This run uses the IHP SG13G2 PDK with a modified .lib file. The gates' delay, capacitance and power values were changed, so the results differ from those of the original IHP SG13G2. The other PDK files (.lef, .gds, wire RC) are unchanged.

$ cat config.mk
export PLATFORM = ihp-sg13g2
export DESIGN_NAME = fifo_wr_arbiter
export DESIGN_NICKNAME = d
export VERILOG_FILES = /design/src/rtl/fifo_wr_arbiter.sv
export SDC_FILE = /design/constraint.sdc
export NUM_CORES = 1
export LEC_CHECK = 0
export CAP_MARGIN = 25
export CORE_AREA = 22 22 85 88
export DETAILED_ROUTE_END_ITERATION = 16
export DIE_AREA = 0 0 107 110
export DONT_BUFFER_PORTS = 1
export LIB_FILES = /design/modified/sg13g2_stdcell_typ_1p20V_25C.lib
export PLACE_DENSITY = 0.65
export SYNTH_ARGS = -nofsm -noshare
export SYNTH_HDL_FRONTEND = slang
export SYNTH_SLANG_ARGS = --single-unit
export TNS_END_PERCENT = 1
$ cat constraint.sdc
create_clock -name clk_i -period 1.2 [get_ports clk_i]
set_clock_uncertainty 0.1 [all_clocks]
set_input_delay 0.18 -clock clk_i [delete_from_list [all_inputs] [get_ports clk_i]]
set_output_delay 0.18 -clock clk_i [all_outputs]
set_load 0.02 [all_outputs]
$ cat src/rtl/fifo_wr_arbiter.sv
// Round-robin arbiter sharing one FIFO write port among NUM_SRC valid/ready producers.
// A grant lasts up to MAX_BURST words; full stalls the grant without releasing it.
module fifo_wr_arbiter #(
  parameter int unsigned NUM_SRC   = 4,
  parameter int unsigned DWIDTH    = 16,
  parameter int unsigned MAX_BURST = 4
) (
  input  logic                      clk_i,
  input  logic                      srst_i,
  input  logic [NUM_SRC*DWIDTH-1:0] src_data_i,
  input  logic [NUM_SRC-1:0]        src_valid_i,
  output logic [NUM_SRC-1:0]        src_ready_o,
  output logic [DWIDTH-1:0]         fifo_data_o,
  output logic                      fifo_wrreq_o,
  input  logic                      fifo_full_i,
  output logic [NUM_SRC-1:0]        grant_o,
  output logic                      busy_o
);

  localparam int unsigned IdxW = $clog2(NUM_SRC);
  localparam int unsigned CntW = $clog2(MAX_BURST + 1);

  typedef enum logic {StIdle, StGrant} state_e;

  state_e              state_q, state_d;
  logic [NUM_SRC-1:0]  grant_q, grant_d;
  logic [IdxW-1:0]     last_q, last_d;
  logic [CntW-1:0]     burst_cnt_q, burst_cnt_d;

  logic                pick_found;
  logic [IdxW-1:0]     pick_idx;
  logic                xfer;
  logic                rel;

  // Search last+1, last+2, ... wrapping; the current grantee is considered last.
  always_comb begin
    int unsigned idx;
    idx        = 0;
    pick_found = 1'b0;
    pick_idx   = last_q;
    for (int unsigned i = 1; i <= NUM_SRC; i++) begin
      idx = (32'(last_q) + i) % NUM_SRC;
      if (!pick_found && src_valid_i[idx[IdxW-1:0]]) begin
        pick_found = 1'b1;
        pick_idx   = idx[IdxW-1:0];
      end
    end
  end

  // last_q always holds the grantee while in StGrant; reset suppresses an in-flight write.
  assign xfer = (state_q == StGrant) & src_valid_i[last_q] & ~fifo_full_i & ~srst_i;
  assign rel  = (xfer && (burst_cnt_q == CntW'(MAX_BURST - 1))) || !src_valid_i[last_q];

  assign src_ready_o  = xfer ? grant_q : '0;
  assign fifo_wrreq_o = xfer;
  assign fifo_data_o  = src_data_i[last_q*DWIDTH +: DWIDTH];
  assign grant_o      = grant_q;
  assign busy_o       = (state_q == StGrant);

  always_comb begin
    state_d     = state_q;
    grant_d     = grant_q;
    last_d      = last_q;
    burst_cnt_d = burst_cnt_q;
    unique case (state_q)
      StIdle: begin
        if (pick_found) begin
          state_d     = StGrant;
          grant_d     = NUM_SRC'(1) << pick_idx;
          last_d      = pick_idx;
          burst_cnt_d = '0;
        end
      end
      StGrant: begin
        if (xfer) begin
          burst_cnt_d = burst_cnt_q + CntW'(1);
        end
        if (rel) begin
          burst_cnt_d = '0;
          if (pick_found) begin
            grant_d = NUM_SRC'(1) << pick_idx;
            last_d  = pick_idx;
          end else begin
            state_d = StIdle;
            grant_d = '0;
          end
        end
      end
    endcase
  end

  always_ff @(posedge clk_i) begin
    if (srst_i) begin
      state_q     <= StIdle;
      grant_q     <= '0;
      last_q      <= IdxW'(NUM_SRC - 1);
      burst_cnt_q <= '0;
    end else begin
      state_q     <= state_d;
      grant_q     <= grant_d;
      last_q      <= last_d;
      burst_cnt_q <= burst_cnt_d;
    end
  end

endmodule

$ cat ihp-sg13g2_excerpts/config.mk
# Excerpt of ihp-sg13g2/config.mk
# A value set with ?= is a default, which the design's own settings replace.
export DONT_USE_CELLS += \
sg13g2_lgcp_1 \
sg13g2_sighold \
sg13g2_slgcp_1 \
sg13g2_dfrbp_2
export IO_PLACER_V ?= Metal2
export IO_PLACER_H ?= Metal3
export MIN_ROUTING_LAYER    ?= Metal2
export MAX_ROUTING_LAYER    ?= Metal5
$ cat ihp-sg13g2_excerpts/tech.lef
# Excerpt of ihp-sg13g2/lef/sg13g2_tech.lef
LAYER Metal2
  TYPE ROUTING ;
  DIRECTION VERTICAL ;
  PITCH 0.48 ;
  WIDTH 0.20 ;
END Metal2
LAYER Metal3
  TYPE ROUTING ;
  DIRECTION HORIZONTAL ;
  PITCH 0.42 ;
  WIDTH 0.20 ;
END Metal3
LAYER Metal4
  TYPE ROUTING ;
  DIRECTION VERTICAL ;
  PITCH 0.48 ;
  WIDTH 0.20 ;
END Metal4
LAYER Metal5
  TYPE ROUTING ;
  DIRECTION HORIZONTAL ;
  PITCH 0.42 ;
  WIDTH 0.20 ;
END Metal5
# Excerpt of ihp-sg13g2/lef/sg13g2_stdcell.lef
SITE CoreSite
  CLASS CORE ;
  SIZE 0.48 BY 3.78 ;
END CoreSite
$ cat ihp-sg13g2_excerpts/setRC.tcl
# Excerpt of ihp-sg13g2/setRC.tcl
# kohm/um and pF/um, for estimates until the routed wires are extracted.
set_layer_rc -layer Metal2 -resistance 2.53519E-03 -capacitance 1.69121E-04
set_layer_rc -layer Metal3 -resistance 1.54329E-03 -capacitance 1.82832E-04
set_layer_rc -layer Metal4 -resistance 6.31424E-04 -capacitance 1.66454E-04
set_layer_rc -layer Metal5 -resistance 6.84051E-04 -capacitance 8.57431E-05
set_wire_rc -signal -resistance 2.07259E-03 -capacitance 1.73072E-04
set_wire_rc -clock -resistance 2.48603E-03 -capacitance 1.44812E-04
$ cat ihp-sg13g2_excerpts/modified/cells.lib
/* Modified .lib (not the original IHP SG13G2 values) */
/* Excerpt of the modified library that the flow read. It holds, for a selection of cell families,
   the type with the most total area after synthesis (run 1). It also covers part of the worst setup
   path after synthesis (run 1). Some of that path's arcs have their delay table, with only the
   index points near the path's slews and loads. Of an arc's conditions, only those that set its
   delay on the path are kept. The other tables are samples, cut to their first index points.
   Everything else is left out. */
/* /design/modified/sg13g2_stdcell_typ_1p20V_25C.lib (modified) */
library (sg13g2_stdcell_typ_1p20V_25C) {
  delay_model : table_lookup;
  capacitive_load_unit (1,pf);
  leakage_power_unit : "1pW";
  time_unit : "1ns";
  voltage_unit : "1V";
  nom_voltage : 1.2;
  power_lut_template (POWER_7x7ds1) {
    variable_1 : input_transition_time;
    variable_2 : total_output_net_capacitance;
  }
  lu_table_template (TIMING_DELAY_7x7ds1) {
    variable_1 : input_net_transition;
    variable_2 : total_output_net_capacitance;
  }
  power_lut_template (passive_POWER_7x1ds1) {
    variable_1 : input_transition_time;
  }
  cell (sg13g2_a21o_1) {
    area : 12.7008;
    cell_leakage_power : 101.309;
    pin (X) {
      direction : "output";
      function : "((A1*A2)+B1)";
    }
    pin (A1) {
      direction : "input";
      capacitance : 0.00220124;
      rise_capacitance : 0.00219508;
      fall_capacitance : 0.0022074;
    }
    pin (A2) {
      direction : "input";
      capacitance : 0.00227395;
      rise_capacitance : 0.00230963;
      fall_capacitance : 0.00223826;
    }
    pin (B1) {
      direction : "input";
      capacitance : 0.00213162;
      rise_capacitance : 0.00218373;
      fall_capacitance : 0.00207952;
    }
  }
  cell (sg13g2_a22oi_1) {
    area : 10.8486;
    pin (Y) {
      direction : "output";
      function : "!((A1*A2)+(B1*B2))";
      timing () {
        related_pin : "B1";
        timing_sense : negative_unate;
        timing_type : combinational;
        when : "(A1 * !A2)";
        cell_fall (TIMING_DELAY_7x7ds1) {
          index_1 ("0.0186, 0.0966");
          index_2 ("0.001, 0.0234");
          values ( \
            "0.0400753, 0.135173", \
            "0.0663754, 0.173171" \
          );
        }
      }
    }
    pin (A1) {
      direction : "input";
      capacitance : 0.00251392;
      rise_capacitance : 0.00249526;
      fall_capacitance : 0.00253259;
    }
    pin (A2) {
      direction : "input";
      capacitance : 0.00250751;
      rise_capacitance : 0.00254912;
      fall_capacitance : 0.00246591;
    }
    pin (B1) {
      direction : "input";
      capacitance : 0.00246067;
      rise_capacitance : 0.00257179;
      fall_capacitance : 0.00234957;
    }
    pin (B2) {
      direction : "input";
      capacitance : 0.00244247;
      rise_capacitance : 0.00249382;
      fall_capacitance : 0.00239112;
    }
  }
  cell (sg13g2_and2_1) {
    area : 9.072;
    cell_leakage_power : 105.96;
    pin (X) {
      direction : "output";
      function : "(A*B)";
      timing () {
        related_pin : "B";
        timing_sense : positive_unate;
        timing_type : combinational;
        cell_rise (TIMING_DELAY_7x7ds1) {
          index_1 ("0.0966, 0.174, 0.3294");
          index_2 ("0.001, 0.0234, 0.039");
          values ( \
            "0.132317, 0.222838, 0.279578", \
            "0.159718, 0.251797, 0.308611", \
            "0.199243, 0.294603, 0.351316" \
          );
        }
      }
    }
    pin (A) {
      direction : "input";
      capacitance : 0.00223745;
      rise_capacitance : 0.00223905;
      fall_capacitance : 0.00223585;
    }
    pin (B) {
      direction : "input";
      capacitance : 0.00223179;
      rise_capacitance : 0.00227876;
      fall_capacitance : 0.00218481;
    }
  }
  cell (sg13g2_buf_8) {
    area : 23.5872;
    cell_leakage_power : 623.421;
    pin (X) {
      direction : "output";
      function : "A";
      timing () {
        related_pin : "A";
        timing_sense : positive_unate;
        timing_type : combinational;
        cell_fall (TIMING_DELAY_7x7ds1) {
          index_1 ("0.0186, 0.0966");
          index_2 ("0.001, 0.1872");
          values ( \
            "0.0699753, 0.142728", \
            "0.11122, 0.185316" \
          );
        }
      }
    }
    pin (A) {
      direction : "input";
      capacitance : 0.00728091;
      rise_capacitance : 0.00740252;
      fall_capacitance : 0.00715931;
    }
  }
  cell (sg13g2_dfrbpq_1) {
    area : 48.9888;
    cell_leakage_power : 336.941;
    pin (Q) {
      direction : "output";
      function : "IQ";
      timing () {
        related_pin : "CLK";
        timing_sense : non_unate;
        timing_type : rising_edge;
        cell_rise (TIMING_DELAY_7x7ds1) {
          index_1 ("0.0186, 0.0966");
          index_2 ("0.0234, 0.039");
          values ( \
            "0.223772, 0.267521", \
            "0.262299, 0.306165" \
          );
        }
      }
    }
    pin (CLK) {
      direction : "input";
      capacitance : 0.00282507;
      rise_capacitance : 0.00302874;
      fall_capacitance : 0.00258746;
      internal_power () {
        rise_power (passive_POWER_7x1ds1) {
          index_1 ("0.0186, 0.0966");
          values ( \
            "0.00640714, 0.00618309" \
          );
        }
      }
    }
    pin (D) {
      direction : "input";
      capacitance : 0.00144801;
      rise_capacitance : 0.00143772;
      fall_capacitance : 0.00145831;
    }
    pin (RESET_B) {
      direction : "input";
      capacitance : 0.00518839;
      rise_capacitance : 0.00519852;
      fall_capacitance : 0.00517995;
    }
    ff (IQ,IQN) {
      clear : "RESET_B'";
      clocked_on : "CLK";
      next_state : "D";
    }
  }
  cell (sg13g2_inv_1) {
    area : 5.4432;
    cell_leakage_power : 32.7617;
    pin (Y) {
      direction : "output";
      function : "!(A)";
      timing () {
        related_pin : "A";
        timing_sense : negative_unate;
        timing_type : combinational;
        cell_rise (TIMING_DELAY_7x7ds1) {
          index_1 ("0.0186, 0.0966");
          index_2 ("0.001, 0.0234");
          values ( \
            "0.0220042, 0.0908397", \
            "0.0426217, 0.136296" \
          );
        }
      }
    }
    pin (A) {
      direction : "input";
      capacitance : 0.0030395;
      rise_capacitance : 0.00309435;
      fall_capacitance : 0.00298465;
    }
  }
  cell (sg13g2_mux4_1) {
    area : 38.1024;
    cell_leakage_power : 278.985;
    pin (X) {
      direction : "output";
      function : "(A0*(!S0*!S1))+(A1*(S0*!S1))+(A2*(!S0*S1))+(A3*(S0*S1))";
      timing () {
        related_pin : "A0";
        timing_sense : positive_unate;
        timing_type : combinational;
        cell_rise (TIMING_DELAY_7x7ds1) {
          index_1 ("0.0186, 0.0966, 0.174");
          index_2 ("0.001, 0.0234, 0.039");
          values ( \
            "0.122369, 0.193286, 0.233306", \
            "0.151697, 0.222734, 0.26277", \
            "0.176223, 0.248104, 0.288158" \
          );
        }
      }
      internal_power () {
        related_pin : "S1";
        rise_power (POWER_7x7ds1) {
          index_1 ("0.0186, 0.0966, 0.174");
          index_2 ("0.001, 0.0234, 0.039");
          values ( \
            "0.006321, 0.00657532, 0.00661416", \
            "0.00657039, 0.00687843, 0.00689866", \
            "0.00680155, 0.00703453, 0.00709573" \
          );
        }
      }
    }
    pin (A0) {
      direction : "input";
      capacitance : 0.00303282;
      rise_capacitance : 0.00308021;
      fall_capacitance : 0.00298542;
    }
    pin (A1) {
      direction : "input";
      capacitance : 0.00300812;
      rise_capacitance : 0.0030526;
      fall_capacitance : 0.00296364;
    }
    pin (A2) {
      direction : "input";
      capacitance : 0.00303134;
      rise_capacitance : 0.00307685;
      fall_capacitance : 0.00298584;
    }
    pin (A3) {
      direction : "input";
      capacitance : 0.00309866;
      rise_capacitance : 0.0031429;
      fall_capacitance : 0.00305442;
    }
    pin (S0) {
      direction : "input";
      capacitance : 0.00899117;
      rise_capacitance : 0.0107154;
      fall_capacitance : 0.00726692;
    }
    pin (S1) {
      direction : "input";
      capacitance : 0.00546967;
      rise_capacitance : 0.0055299;
      fall_capacitance : 0.00540945;
    }
  }
  cell (sg13g2_nand2b_1) {
    area : 9.072;
    cell_leakage_power : 109.325;
    pin (Y) {
      direction : "output";
      function : "!(!A_N*B)";
      timing () {
        related_pin : "A_N";
        timing_sense : positive_unate;
        timing_type : combinational;
        cell_rise (TIMING_DELAY_7x7ds1) {
          index_1 ("0.0186, 0.0966, 0.174");
          index_2 ("0.001, 0.0234");
          values ( \
            "0.0536526, 0.12109", \
            "0.0880043, 0.15603", \
            "0.109669, 0.178317" \
          );
        }
      }
    }
    pin (A_N) {
      direction : "input";
      capacitance : 0.00197312;
      rise_capacitance : 0.00199945;
      fall_capacitance : 0.00194679;
    }
    pin (B) {
      direction : "input";
      capacitance : 0.00266233;
      rise_capacitance : 0.00276646;
      fall_capacitance : 0.0025582;
    }
  }
  cell (sg13g2_nor2_1) {
    area : 7.2576;
    cell_leakage_power : 64.6803;
    pin (Y) {
      direction : "output";
      function : "!(A+B)";
    }
    pin (A) {
      direction : "input";
      capacitance : 0.00301027;
      rise_capacitance : 0.00298206;
      fall_capacitance : 0.00303849;
    }
    pin (B) {
      direction : "input";
      capacitance : 0.00288987;
      rise_capacitance : 0.00296284;
      fall_capacitance : 0.00281689;
    }
  }
  cell (sg13g2_nor3_2) {
    area : 16.3296;
    pin (Y) {
      direction : "output";
      function : "!(A+B+C)";
      timing () {
        related_pin : "C";
        timing_sense : negative_unate;
        timing_type : combinational;
        cell_rise (TIMING_DELAY_7x7ds1) {
          index_1 ("0.0186, 0.0966, 0.174");
          index_2 ("0.001, 0.0468");
          values ( \
            "0.0597243, 0.327049", \
            "0.0896903, 0.364862", \
            "0.108091, 0.404348" \
          );
        }
      }
    }
    pin (A) {
      direction : "input";
      capacitance : 0.00570209;
      rise_capacitance : 0.00563697;
      fall_capacitance : 0.00576722;
    }
    pin (B) {
      direction : "input";
      capacitance : 0.00569428;
      rise_capacitance : 0.00569265;
      fall_capacitance : 0.00569591;
    }
    pin (C) {
      direction : "input";
      capacitance : 0.00551613;
      rise_capacitance : 0.00568572;
      fall_capacitance : 0.00534653;
    }
  }
  cell (sg13g2_o21ai_1) {
    area : 9.072;
    cell_leakage_power : 93.7136;
    pin (Y) {
      direction : "output";
      function : "!((A1+A2)*B1)";
      timing () {
        related_pin : "A1";
        timing_sense : negative_unate;
        timing_type : combinational;
        cell_rise (TIMING_DELAY_7x7ds1) {
          index_1 ("0.0186, 0.0966, 0.174");
          index_2 ("0.001, 0.0234");
          values ( \
            "0.0735256, 0.24599", \
            "0.104883, 0.281635", \
            "0.125272, 0.312142" \
          );
        }
      }
      internal_power () {
        related_pin : "B1";
        rise_power (POWER_7x7ds1) {
          index_1 ("0.0186, 0.0966");
          index_2 ("0.001, 0.0234, 0.039");
          values ( \
            "0.0012946, 0.00168719, 0.00168136", \
            "0.00117737, 0.00150676, 0.00153655" \
          );
        }
      }
    }
    pin (A1) {
      direction : "input";
      capacitance : 0.0032704;
      rise_capacitance : 0.00336025;
      fall_capacitance : 0.00318055;
    }
    pin (A2) {
      direction : "input";
      capacitance : 0.00324038;
      rise_capacitance : 0.00342171;
      fall_capacitance : 0.00305905;
    }
    pin (B1) {
      direction : "input";
      capacitance : 0.00311334;
      rise_capacitance : 0.00320063;
      fall_capacitance : 0.00302605;
    }
  }
  cell (sg13g2_or4_1) {
    area : 14.5152;
    cell_leakage_power : 76.9476;
    pin (X) {
      direction : "output";
      function : "(A+B+C+D)";
      timing () {
        related_pin : "A";
        timing_sense : positive_unate;
        timing_type : combinational;
        cell_rise (TIMING_DELAY_7x7ds1) {
          index_1 ("0.0186, 0.0966, 0.174");
          index_2 ("0.001, 0.0234, 0.039");
          values ( \
            "0.064848, 0.131703, 0.174121", \
            "0.106205, 0.172913, 0.215345", \
            "0.134783, 0.202677, 0.244955" \
          );
        }
      }
    }
    pin (A) {
      direction : "input";
      capacitance : 0.00248434;
      rise_capacitance : 0.00249698;
      fall_capacitance : 0.00247169;
    }
    pin (B) {
      direction : "input";
      capacitance : 0.00239726;
      rise_capacitance : 0.00243096;
      fall_capacitance : 0.00236358;
    }
    pin (C) {
      direction : "input";
      capacitance : 0.00236581;
      rise_capacitance : 0.00241476;
      fall_capacitance : 0.00231688;
    }
    pin (D) {
      direction : "input";
      capacitance : 0.002287;
      rise_capacitance : 0.00238711;
      fall_capacitance : 0.00218689;
    }
  }
  cell (sg13g2_tiehi) {
    area : 7.2576;
    cell_leakage_power : 53.4208;
    pin (L_HI) {
      direction : "output";
      function : "1";
    }
  }
}
The following results are with the modified .lib, not the original.
* Word-level counts from Yosys, hierarchy flattened
Cells that the tools add are included.
Operators by class: reductions and logical operators 11, muxes and demuxes 33, shift operators 2, bitwise gates (word level) 6, equal/unequal tests 4, add/sub/neg operators 5, order comparisons 5
Operators with widths (count):
- variable part select 64 x 7 -> 16 bit | 1
- 2-to-1 mux 4 bit | 4
- less-than comparator 2 x 3 -> 1 bit (second input constant) | 5
- 2-to-1 mux 2 bit | 6
- 2-to-1 mux 1 bit | 11
- binary-select mux 1 bit (select 2 bit) | 5
- 2-to-1 mux 3 bit | 3
- case mux 4 bit (2 select lines) | 1
- case mux 3 bit (2 select lines) | 1
- adder 2 x 1 -> 2 bit (second input constant) | 2
- adder 2 bit (second input constant) | 2
- logical AND 1 bit | 4
- zero test 1 bit | 4
- case mux 2 bit (2 select lines) | 1
- AND reduction 2 bit | 2
- << shifter 1 x 2 -> 4 bit (first input constant) | 1
- adder 3 x 1 -> 3 bit (second input constant) | 1
- bitwise AND 1 bit | 3
- equality test 3 x 2 -> 1 bit (second input constant) | 1
- != test 3 x 1 -> 1 bit (second input constant) | 1
- NOT 1 bit | 3
- != test 2 x 1 -> 1 bit (second input constant) | 1
- != test 2 bit (second input constant) | 1
- case mux 1 bit (2 select lines) | 1
- logical OR 1 bit | 1
Storage, ports and cells: flip-flop bits (word level) 10

* Longest topological paths before layout
Gate-level depths: netlist (run 1).
depth after elaboration 17, depth in mapped cells 7, depth with buffers taken out 5

* Worst setup path before layout (run 1)
OpenSTA, ideal clock, no wires.
path kind register -> output, from register state_q, in the netlist busy_o, to output port src_ready_o[0], setup slack -145 ps, cell stages (with the launch flop) 6, path buffers 1, data arrival time 1065 ps, path through dfrbpq_1 nor2b_1 a22oi_1 buf_8 nor3_2 and2_1
On the way: cells in the longest elaborated chain, start to end 4
Ends and longest elaborated chain:
- start, declared | line 25 | state_e state_q, state_d;
- start signal, assigned | line 94 | state_q <= StIdle;
- start signal, assigned | line 99 | state_q <= state_d;
- bitwise AND 1 bit (3 in a row) | line 51 | assign xfer = (state_q == StGrant) & src_valid_i[last_q] & ~fifo_full_i & ~srst_i;
- named net fifo_wrreq_o | line 14 | output logic fifo_wrreq_o,
- 2-to-1 mux 4 bit | line 54 | assign src_ready_o = xfer ? grant_q : '0;
- end, declared | line 12 | output logic [NUM_SRC-1:0] src_ready_o,
The timed path passes the listed nets, and every way through them passes these cells.

* Worst setup path after layout (run 1)
from register last_q[0], to output port src_ready_o[2]
On the way: cells in the longest elaborated chain, start to end 6
Ends and longest elaborated chain:
- start, declared | line 27 | logic [IdxW-1:0] last_q, last_d;
- start signal, assigned | line 96 | last_q <= IdxW'(NUM_SRC - 1);
- start signal, assigned | line 101 | last_q <= last_d;
- binary-select mux 1 bit (select 2 bit) | line 51
- 2-to-1 mux 1 bit (implied by the code) | line 51
- bitwise AND 1 bit (3 in a row) | line 51
- 2-to-1 mux 4 bit | line 54
No other way between the ends. The select of a mux whose other input is x is not followed.

* The excerpt's cells in the synthesized netlist (run 1)
Cells by type:
- mux4_1 | count 16, total area 609.6 um2
- dfrbpq_1 | count 10, total area 489.9 um2
- o21ai_1 | count 9, total area 81.6 um2
- a21o_1 | count 6, total area 76.2 um2
- buf_8 | count 3, total area 70.8 um2
- nor2_1 | count 8, total area 58.1 um2
- and2_1 | count 5, total area 45.4 um2
- nand2b_1 | count 3, total area 27.2 um2
- nor3_2 | count 1, total area 16.3 um2
- or4_1 | count 1, total area 14.5 um2
- inv_1 | count 2, total area 10.9 um2
- a22oi_1 | count 1, total area 10.8 um2
- tiehi | count 1, total area 7.3 um2
- types not in the excerpt (13) | count 32, total area 333.8 um2
- all cells | count 98, total area 1852.5 um2

* Worst setup path after synthesis (run 1), arc by arc
OpenSTA, ideal clock, no wires.
Launch: path kind register -> output, clock arrival at the launching flip-flop 0.0000 ns
Arc by arc:
- dfrbpq_1 | pins CLK to Q, edge in and out rise to rise, slew at the input 0.0000 ns, fanout 4, load 0.0265 pF, arc delay 0.2233 ns, arrival at the output 0.2233 ns
- nor2b_1 | pins B_N to Y, edge in and out rise to rise, slew at the input 0.1168 ns, fanout 1, load 0.0026 pF, arc delay 0.1552 ns, arrival at the output 0.3785 ns
- a22oi_1 | pins B1 to Y, edge in and out rise to fall, slew at the input 0.0614 ns, fanout 1, load 0.0072 pF, arc delay 0.0824 ns, arrival at the output 0.4609 ns
- buf_8 | pins A to X, edge in and out fall to fall, slew at the input 0.0707 ns, fanout 9, load 0.0279 pF, arc delay 0.1082 ns, arrival at the output 0.5691 ns
- nor3_2 | pins C to Y, edge in and out fall to rise, slew at the input 0.0307 ns, fanout 5, load 0.0291 pF, arc delay 0.2292 ns, arrival at the output 0.7983 ns
- and2_1 | pins B to X, edge in and out rise to rise, slew at the input 0.2795 ns, fanout 1, load 0.0200 pF, arc delay 0.2665 ns, arrival at the output 1.0649 ns
At the end point: data arrival time 1.0649 ns, required time 0.9200 ns, setup slack -0.1449 ns

The following results are with the modified .lib, not the original.
==> results of run 1 <==
==> Yosys cell counts <==
library cell	n
and2_1	5
nand3_1	1
buf_1	3
nand2_1	2
o21ai_1	9
nand2b_1	3
dfrbpq_1	10
nand2b_2	1
nor2b_1	4
nand3b_1	1
or4_1	1
nor2_1	8
buf_8	3
a22oi_1	1
mux4_1	16
a21oi_1	5
a21o_1	6
and3_1	2
tiehi	1
nor3_1	6
nor4_1	1
mux2_1	3
inv_1	2
nor3_2	1
nor2b_2	2
buf_2	1
==> flip-flops by register name, indices dropped and copies added, names as in the netlist <==
register / count
grant_o: 4
last_q: 2
burst_cnt_q: 3
busy_o: 1
==> worst max path at each step <==
stage,from,slack (ns),endpoint,cells past startpoint
floorplan,last_q[0],-0.14,src_ready_o[0],6
global placement,last_q[0],-0.04,fifo_data_o[11],3
detailed placement,last_q[0],-0.08,grant_o[1],5
CTS,last_q[0],-0.19,src_ready_o[2],4
global route,last_q[0],-0.27,grant_o[1],7
finish,last_q[0],-0.18,src_ready_o[2],4
==> per-layer routing <==
layer	global-route usage	wire [um]
Metal5	0	0
Metal3	0.0882	2090
Metal4	0	60
Metal2	0.170	3150
==> critical path, delay by kind of cell, from the launching register on <==
family          cells  cell delay, ns
simple gates        2            0.46
flops               1            0.22
mux                 1            0.12
compound gates      1            0.12
==> where the power goes <==
| part | internal (mW) | switching (mW) |
|---|---|---|
| Sequential | 0.287 | 0.0323 |
| Clock | 0.0491 | 0.0751 |
| Combinational | 0.300 | 0.296 |
==> kinds of logic (layout without fill, tap and decap cells) <==
kind of cell | after synthesis | after routing
other cells | 1 | 10
flops | 10 | 10
buf+inv | 9 | 32
compound gates | 21 | 21
mux | 19 | 19
simple gates | 38 | 38
==> cell usage in the layout, fill, tap and decap left out <==
master / count
nand2_1: 2
and2_1: 1
nor3_1: 5
nand3b_1: 1
nor2b_2: 2
a21oi_1: 5
mux4_1: 16
nor4_1: 1
inv_1: 2
tiehi: 10
mux2_1: 3
o21ai_1: 9
dfrbpq_1: 7
dlygate4sd3_1: 1
buf_4: 2
nand2b_1: 3
buf_1: 19
buf_16: 1
nor2b_1: 4
nand2b_2: 1
or4_1: 1
a22oi_1: 1
nor3_2: 2
nand3_1: 1
dfrbpq_2: 3
buf_8: 3
and2_2: 4
nor2_1: 8
a21o_1: 6
and3_1: 2
buf_2: 4
==> stage by stage <==
step           setup WS [ns]  setup TNS [ns]  utilization  area [um2]
2_1_floorplan         -0.138          -0.734            -        1930
3_3_place_gp         -0.0357          -0.442        0.490        1980
3_5_place_dp         -0.0807           -1.10        0.490        1980
4_1_cts               -0.187           -2.45        0.519        2100
5_1_grt               -0.269           -4.44        0.537        2170
6_report              -0.182           -2.31        0.537        2170
==> final cells by class <==
class	count	area, um2	share of cell area
Timing Repair Buffer	26	301	0.139
Tie cell	10	72.6	0.0334
Clock buffer	4	34.5	0.0159
Multi-Input combinational cell	78	1260	0.579
Inverter	2	10.9	0.00501
Sequential cell	10	495	0.228
==> what timing repair did <==
action                                  in CTS  in global routing
resized for setup                           11                  7
pin swaps                                    4                  6
hold buffers                                 1                  0
setup buffers                                1                  3
endpoints found under the hold margin        3                  0
endpoints found under the setup margin      29                 30
==> impl_metrics.tcl, run 1 <==
set metrics [dict create \
    status "complete, but fails checks" \
    violations "setup timing" \
    synth-simple-area-share 0.197 \
    wl_mm 5.31 \
    cts_buffers 3 \
    drv_fanout 0 \
    dieHeight_um 110 \
    vias_per_cell 6.75 \
    clkTransAtPathRegs_ns 0.07 \
    drt-pass1-iter-count 4 \
    drc 0 \
    reg2reg_slack_ns -0.18 \
    fmax_ghz 0.724 \
    path_cells "mux2_1 > a22oi_1 > nor3_2 > and2_2" \
    postSynthAreaPerCell_um2 18.9 \
    diodes 0 \
    cp_slowest_cell "and2_2" \
    critPathMaxStageDelay_ns 0.25 \
    setup_slack_ns -0.182 \
    post-route-min-period_ns 1.38 \
    synth_area_leaders "mux4_1, dfrbpq_1, o21ai_1" \
    synth.distinct_cells 26 \
    vias 878 \
    tritoncts "built" \
    ios 97 \
    rows 17 \
    hold_viol_final 0 \
    final_cells 130 \
    synth_area_mm2 0.00185 \
    gr-usage-all-layers 0.0623 \
    cp.arrival_ns 1.10 \
    worstPathRequired_ns 0.92 \
    maxSlewViolCount 0 \
    antenna_found_initial 0 \
    drive_gt1_frac 0.169 \
    hp-class "in2reg" \
    grt_pass1_vias 891 \
    holdPathStages 2 \
    p_per_area_mw_per_mm2 479 \
    synth-xor-area-share 0 \
    synth_compound_gate_area_share 0.116 \
    startpoint_type "register" \
    grt_pass1_wl_mm 7.45 \
    max-vdd-ir-drop_uv 2670 \
    r2r_cells 7 \
    synth_comb_area_leader "multiplexers" \
    dieArea_mm2 0.0118 \
    cts_root_buf "buf_2" \
    cts_buffer_depth 2 \
    hold_ws_ns 0.0101 \
    worst_pin_slew_ns 0.270 \
    end_kind "output port" \
    leakage_nw 113 \
    fillCellCount 230 \
    cts_num_sinks 10 \
    yosysSeqAreaShare 0.264 \
    path_class "reg2out" \
    initial_core_util 0.458 \
    gp_congestion 0.696 \
    total_power_mw 1.04 \
    maxCapViolCount 0 \
    regToRegEndpoint "grant_o[1]" \
    portBuffers 0 \
    rsz0062_at_grt "yes" \
    synth-seq-cells 10 \
    yosysTopAreaCell "mux4_1" \
    taps 0 \
    worstPathMaxFanout 5 \
    netlist.area_leader.share 0.329 \
    drt-initial-drc-count 66 \
    setup_viol 26 \
    detail-route-antenna-nets 0 \
    hp-start "srst_i" \
    synth.area.mux_share 0.358 \
    area_growth_pct 17.2 \
    clock_latency_ns 0.18 \
    min_to "burst_cnt_q[2]" \
    timing.rr.start "last_q[0]" \
    finalCritPeriodShare 1.15 \
    cts-htree-levels 1 \
    slew_headroom 0.892 \
    synth_warnings 1 \
    grt-ovfl-total 0 \
    placed_cells 121 \
    die_x_um 107 \
    wl_per_cell_um 40.8 \
    dp_hpwl_mm 4.76 \
    synthCells 98 \
    fin_nets 202 \
    grt_max_degree 9 \
    placeableCoreArea_mm2 0.00404 \
]
Note: power is estimated with default switching activity, not from simulation.
==> run 2, diff against run 1 <==
--- a/config.mk
+++ b/config.mk
@@ -11,6 +11,7 @@
 export DIE_AREA = 0 0 107 110
 export DONT_BUFFER_PORTS = 1
 export LIB_FILES = /design/modified/sg13g2_stdcell_typ_1p20V_25C.lib
+export MAX_ROUTING_LAYER = Metal4
 export PLACE_DENSITY = 0.65
 export SYNTH_ARGS = -nofsm -noshare
 export SYNTH_HDL_FRONTEND = slang
The following results are with the modified .lib, not the original.
==> impl_metrics.tcl, run 2 (same netlist as run 1, synthesis figures left out) <==
set metrics [dict create \
    rsz0062_at_grt "yes" \
    final_cell_mix "buf_1, mux4_1, tiehi" \
    tritoncts "built" \
    slew_headroom 0.900 \
    clock_latency_ns 0.18 \
    reg2reg_slack_ns -0.16 \
    worstPathRequired_ns 0.92 \
    dieArea_mm2 0.0118 \
    grt_use_metal3 0.0882 \
    p_switching_mw 0.403 \
    final_cells 130 \
    antenna_found_initial 0 \
    vias_per_cell 6.75 \
    hold_viol_final 0 \
    grt-ovfl-total 0 \
    status "complete, but fails checks" \
    clkPwrFrac 0.120 \
    path_class "reg2out" \
    worstPathMaxFanout 5 \
    detail-route-antenna-nets 0 \
    drive_gt1_frac 0.169 \
    drt-pass1-iter-count 4 \
    drc 0 \
    regArea_um2 495 \
    grt_pass1_vias 892 \
    gr-usage-all-layers 0.0864 \
    grt_most_used_layer "Metal2" \
    place_area_mm2 0.00198 \
    fillCellCount 230 \
    combPwrFrac 0.573 \
    maxSlewViolCount 0 \
    cts_num_sinks 10 \
    rows 17 \
    fin_tns_setup_ns -2.23 \
    clkTransAtPathRegs_ns 0.07 \
    dieHeight_um 110 \
    portBuffers 0 \
    startpoint_type "register" \
    dp_hpwl_mm 4.76 \
    initial_core_util 0.458 \
    multi_input_area_mm2 0.00126 \
    fin_nets 202 \
    wl_mm 5.31 \
    drt-initial-drc-count 68 \
    violations "setup timing" \
    ios 97 \
    placeableCoreArea_mm2 0.00404 \
    cts_root_buf "buf_2" \
    gp_congestion 0.887 \
    layout_commonest_cell "buf_1" \
    final_cell_area_mm2 0.00217 \
    wl_per_cell_um 40.8 \
    maxCapViolCount 0 \
    grt.metal4_usage 0 \
    leakage_nw 113 \
    setup_slack_ns -0.182 \
    cts_buffer_depth 2 \
    use_metal2 0.170 \
    grt_pass1_wl_mm 7.47 \
    power.share.switching 0.388 \
    taps 0 \
    end_kind "output port" \
    die_x_um 107 \
    p_seq_frac 0.307 \
    post-route-min-period_ns 1.38 \
    grt_max_degree 9 \
    cts-htree-levels 1 \
    drv_fanout 0 \
    p_int_mw 0.637 \
    fmax_ghz 0.724 \
    cts_buffers 3 \
    setup_viol 26 \
    placed_cells 121 \
    area_growth_pct 17.2 \
    worst_pin_slew_ns 0.251 \
    p_per_area_mw_per_mm2 479 \
    diodes 0 \
    max-vdd-ir-drop_uv 2680 \
    vias 877 \
    cp.arrival_ns 1.10 \
    hp-class "in2reg" \
    largest_reg_flops 4 \
    finalCritPeriodShare 1.15 \
]
-- run 2: cell counts in the layout (fill, tap and decap cells not counted) --
Identical to the previous run, type by type.
-- run 2: cell type report --
type,instances,area share
Timing Repair Buffer,26,0.139
Inverter,2,0.00501
Clock buffer,4,0.0159
Multi-Input combinational cell,78,0.579
Tie cell,10,0.0334
Sequential cell,10,0.228
-- run 2: critical path, cell delays in order, from the launching register on --
cell	delay, ns
dfrbpq_2	0.22
mux2_1	0.12
a22oi_1	0.12
nor3_2	0.21
and2_2	0.25
-- run 2: power groups by stage --
stage                     Combinational [mW]  Sequential [mW]  Clock (mW)
final                                  0.596            0.320       0.124
after global routing                   0.630            0.323       0.140
after CTS                              0.567            0.319       0.129
after detailed placement               0.533            0.324           0
after global placement                 0.524            0.323           0
after floorplan                        0.475            0.317           0
-- run 2: final timing paths --
path / start / to / cells after the start
worst max-delay path: last_q[0] / src_ready_o[2] / 4
worst min-delay path: srst_i / burst_cnt_q[2] / 2
worst max register to register: last_q[0] / grant_o[1] / 7
worst min register to register: burst_cnt_q[2] / burst_cnt_q[2] / 2
-- run 2: per-stage QoR --
stage                      util  hold slack (ns)  setup WS [ns]  power (mW)
final                     0.537          0.00989         -0.182        1.04
after global routing      0.537          0.00944         -0.269        1.09
after CTS                 0.519          0.00610         -0.187        1.02
after detailed placement  0.490            0.142        -0.0807       0.857
after global placement    0.490            0.141        -0.0357       0.846
after floorplan               -            0.155         -0.138       0.792
-- run 2: repair_timing --
item | CTS | global route
pin swaps | 4 | 6
gates resized for setup | 11 | 7
endpoints found under the hold margin | 3 | 0
setup endpoints to repair | 29 | 30
setup buffers | 1 | 3
hold buffers | 1 | 0
-- run 2: layer usage --
layer   wire length, um  vias up
Metal5                0        -
Metal2             3150      412
Metal3             2100        8
Metal4               59        0
Metal1                -      457
==> run 3, diff against run 2 <==
--- a/config.mk
+++ b/config.mk
@@ -5,14 +5,15 @@
 export SDC_FILE = /design/constraint.sdc
 export NUM_CORES = 1
 export LEC_CHECK = 0
+export ABC_AREA = 1
 export CAP_MARGIN = 25
-export CORE_AREA = 22 22 85 88
+export CORE_MARGIN = 22
+export CORE_UTILIZATION = 60
 export DETAILED_ROUTE_END_ITERATION = 16
-export DIE_AREA = 0 0 107 110
 export DONT_BUFFER_PORTS = 1
 export LIB_FILES = /design/modified/sg13g2_stdcell_typ_1p20V_25C.lib
 export MAX_ROUTING_LAYER = Metal4
-export PLACE_DENSITY = 0.65
+export PLACE_DENSITY = 0.76
 export SYNTH_ARGS = -nofsm -noshare
 export SYNTH_HDL_FRONTEND = slang
 export SYNTH_SLANG_ARGS = --single-unit
==> constraint.sdc (replaced) <==
create_clock -name clk_i -period 1.35 [get_ports clk_i]
set_clock_uncertainty 0.1 [all_clocks]
set_input_delay 0.2025 -clock clk_i [delete_from_list [all_inputs] [get_ports clk_i]]
set_output_delay 0.2025 -clock clk_i [all_outputs]
set_load 0.02 [all_outputs]
The following results are with the modified .lib, not the original.
==> impl_metrics.tcl, run 3 <==
set metrics [dict create \
    gp_congestion 0.804 \
    final_cell_area_mm2 0.00301 \
    finalCritPeriodShare 1.16 \
    end_kind "register" \
    cts-htree-levels 1 \
    clkTransAtPathRegs_ns 0.07 \
    grt_max_degree 9 \
    cts_buffers 3 \
    die_x_um 108 \
    post-route-min-period_ns 1.57 \
    cts_root_buf "buf_2" \
    synth-main-ff-cell "dfrbpq_1" \
    rsz0062_at_grt "yes" \
    maxCapViolCount 0 \
    maxSlewViolCount 0 \
    regArea_um2 494 \
    metal3RoutedLength_mm 3.21 \
    cp.arrival_ns 1.53 \
    path_class "reg2reg" \
    rows 16 \
    clock_latency_ns 0.18 \
    grt_pass1_wl_mm 11.1 \
    postSynthAreaPerCell_um2 10.6 \
    drt-pass1-iter-count 4 \
    tritoncts "built" \
    grt_pass1_vias 1533 \
    multi_input_area_mm2 0.00170 \
    initial_core_util 0.637 \
    gr-usage-all-layers 0.130 \
    wl_mm 8.18 \
    final_cell_mix "o21ai_1, nand2b_1, buf_2" \
    startpoint_type "register" \
    drc 0 \
    synth.distinct_cells 22 \
    timing.rr.start "last_q[0]" \
    antenna_found_initial 0 \
    area_growth_pct 23.4 \
    hp-start "srst_i" \
    total_power_mw 2.25 \
    dieArea_mm2 0.0116 \
    cts_buffer_depth 2 \
    vias_per_cell 6.16 \
    yosysTopAreaCell "dfrbpq_1" \
    netlist_top_cells_count "nand2b_1, o21ai_1, nand2_1" \
    wl_metal4_um 761 \
    worstPathRequired_ns 1.31 \
    dieHeight_um 108 \
    violations "setup timing" \
    worstPathMaxFanout 6 \
    drt-initial-drc-count 158 \
    synth-seq-cells 10 \
    wl_per_cell_um 28.2 \
    slew_headroom 0.917 \
    reg2reg_slack_ns -0.22 \
    place_area_mm2 0.00273 \
    worst_pin_slew_ns 0.207 \
    placeableCoreArea_mm2 0.00383 \
    taps 0 \
    p_per_area_mw_per_mm2 746 \
    diodes 0 \
    drive_gt1_frac 0.266 \
    status "complete, but fails checks" \
    max-vdd-ir-drop_uv 10300 \
    leakage_nw 61.1 \
    vias 1785 \
    timing.critical_path.from "last_q[0]" \
    fillCellCount 182 \
    detail-route-antenna-nets 0 \
    cts_num_sinks 10 \
    wl_metal2_mm 4.21 \
    fin_tns_setup_ns -3.91 \
    yosysSeqAreaShare 0.201 \
    hold_viol_final 0 \
    synth_warnings 1 \
    dp_hpwl_mm 6.50 \
    ios 97 \
    pre_cts_ws_ns -0.132 \
    grt-ovfl-total 0 \
    setup_slack_ns -0.220 \
    portBuffers 0 \
    synthCells 230 \
    drv_fanout 0 \
    hp-class "in2reg" \
    fmax_ghz 0.637 \
    netlist.area_leader.share 0.201 \
    fin_nets 363 \
    setup_viol 29 \
    largest_reg_flops 4 \
    synth_area_leaders "dfrbpq_1, nand2b_1, o21ai_1" \
    synth_area_mm2 0.00244 \
]
[run 3: changes by cell type in the layout (fill, tap and decap cells not counted), sizes merged, moves of 20 or more]
cell | before | now
nand2 | 2 | 50
nand3 | 1 | 21
buf | 29 | 63
nand2b | 4 | 36
o21ai | 9 | 35
[run 3: where the power goes]
group	switching [mW]	internal (mW)	total (mW)
clock network	0.0604	0.0367	0.0971
logic	1.15	0.606	1.75
registers	0.0986	0.299	0.397
total	1.31	0.941	2.25
[run 3: cell families after synthesis]
family,share of synthesized area
AO/OA/AOI/OAI,0.196
XOR/XNOR,0.0119
buffers and inverters,0.102
flip-flops,0.201
other,0.00297
AND/OR/NAND/NOR,0.487
[run 3: final cells by class]
class,count,share of cell area
clock buffer,3,0.00904
timing repair buffer,61,0.201
inverter,18,0.0361
sequential,10,0.164
tie,10,0.0241
multi-input combinational,188,0.566
[run 3: per-layer routing]
layer	global-route usage	part of all wire
Metal2	0.264	0.51
Metal5	-	0
Metal4	0.00522	0.093
Metal3	0.122	0.39
[run 3: what timing repair did]
| action | 4_1_cts | 5_1_grt |
|---|---|---|
| setup endpoints to repair | 30 | 31 |
| resized for setup | 16 | 22 |
| hold buffers | 1 | 0 |
| setup buffers | 6 | 8 |
| hold endpoints to repair | 8 | 0 |
| pin swaps | 3 | 12 |
[run 3: critical path: stages, from the launching register on]
cell and delay, ns:
dfrbpq_2 0.25, buf_8 0.10, nand2_2 0.06, buf_1 0.08, buf_1 0.08, buf_2 0.09, a21oi_2 0.07, a21oi_2 0.04
a21oi_2 0.13, nand3_1 0.15, buf_1 0.12, nand2_2 0.06, inv_2 0.04, nand3_1 0.04, a21oi_1 0.06
[run 3: stage by stage]
step	std cells	hold WS, ns	utilization
finish	290	0.0359	0.786
global route	290	0.0319	0.786
CTS	282	0.0303	0.742
detailed placement	272	0.163	0.712
global placement	272	0.159	0.712
floorplan	239	0.203	-
[run 3: final timing paths]
check,to,depth (start not counted)
setup reg to reg,burst_cnt_q[2],14
hold reg to reg,burst_cnt_q[1],2
setup / recovery,burst_cnt_q[2],14
hold / removal,last_q[0],2
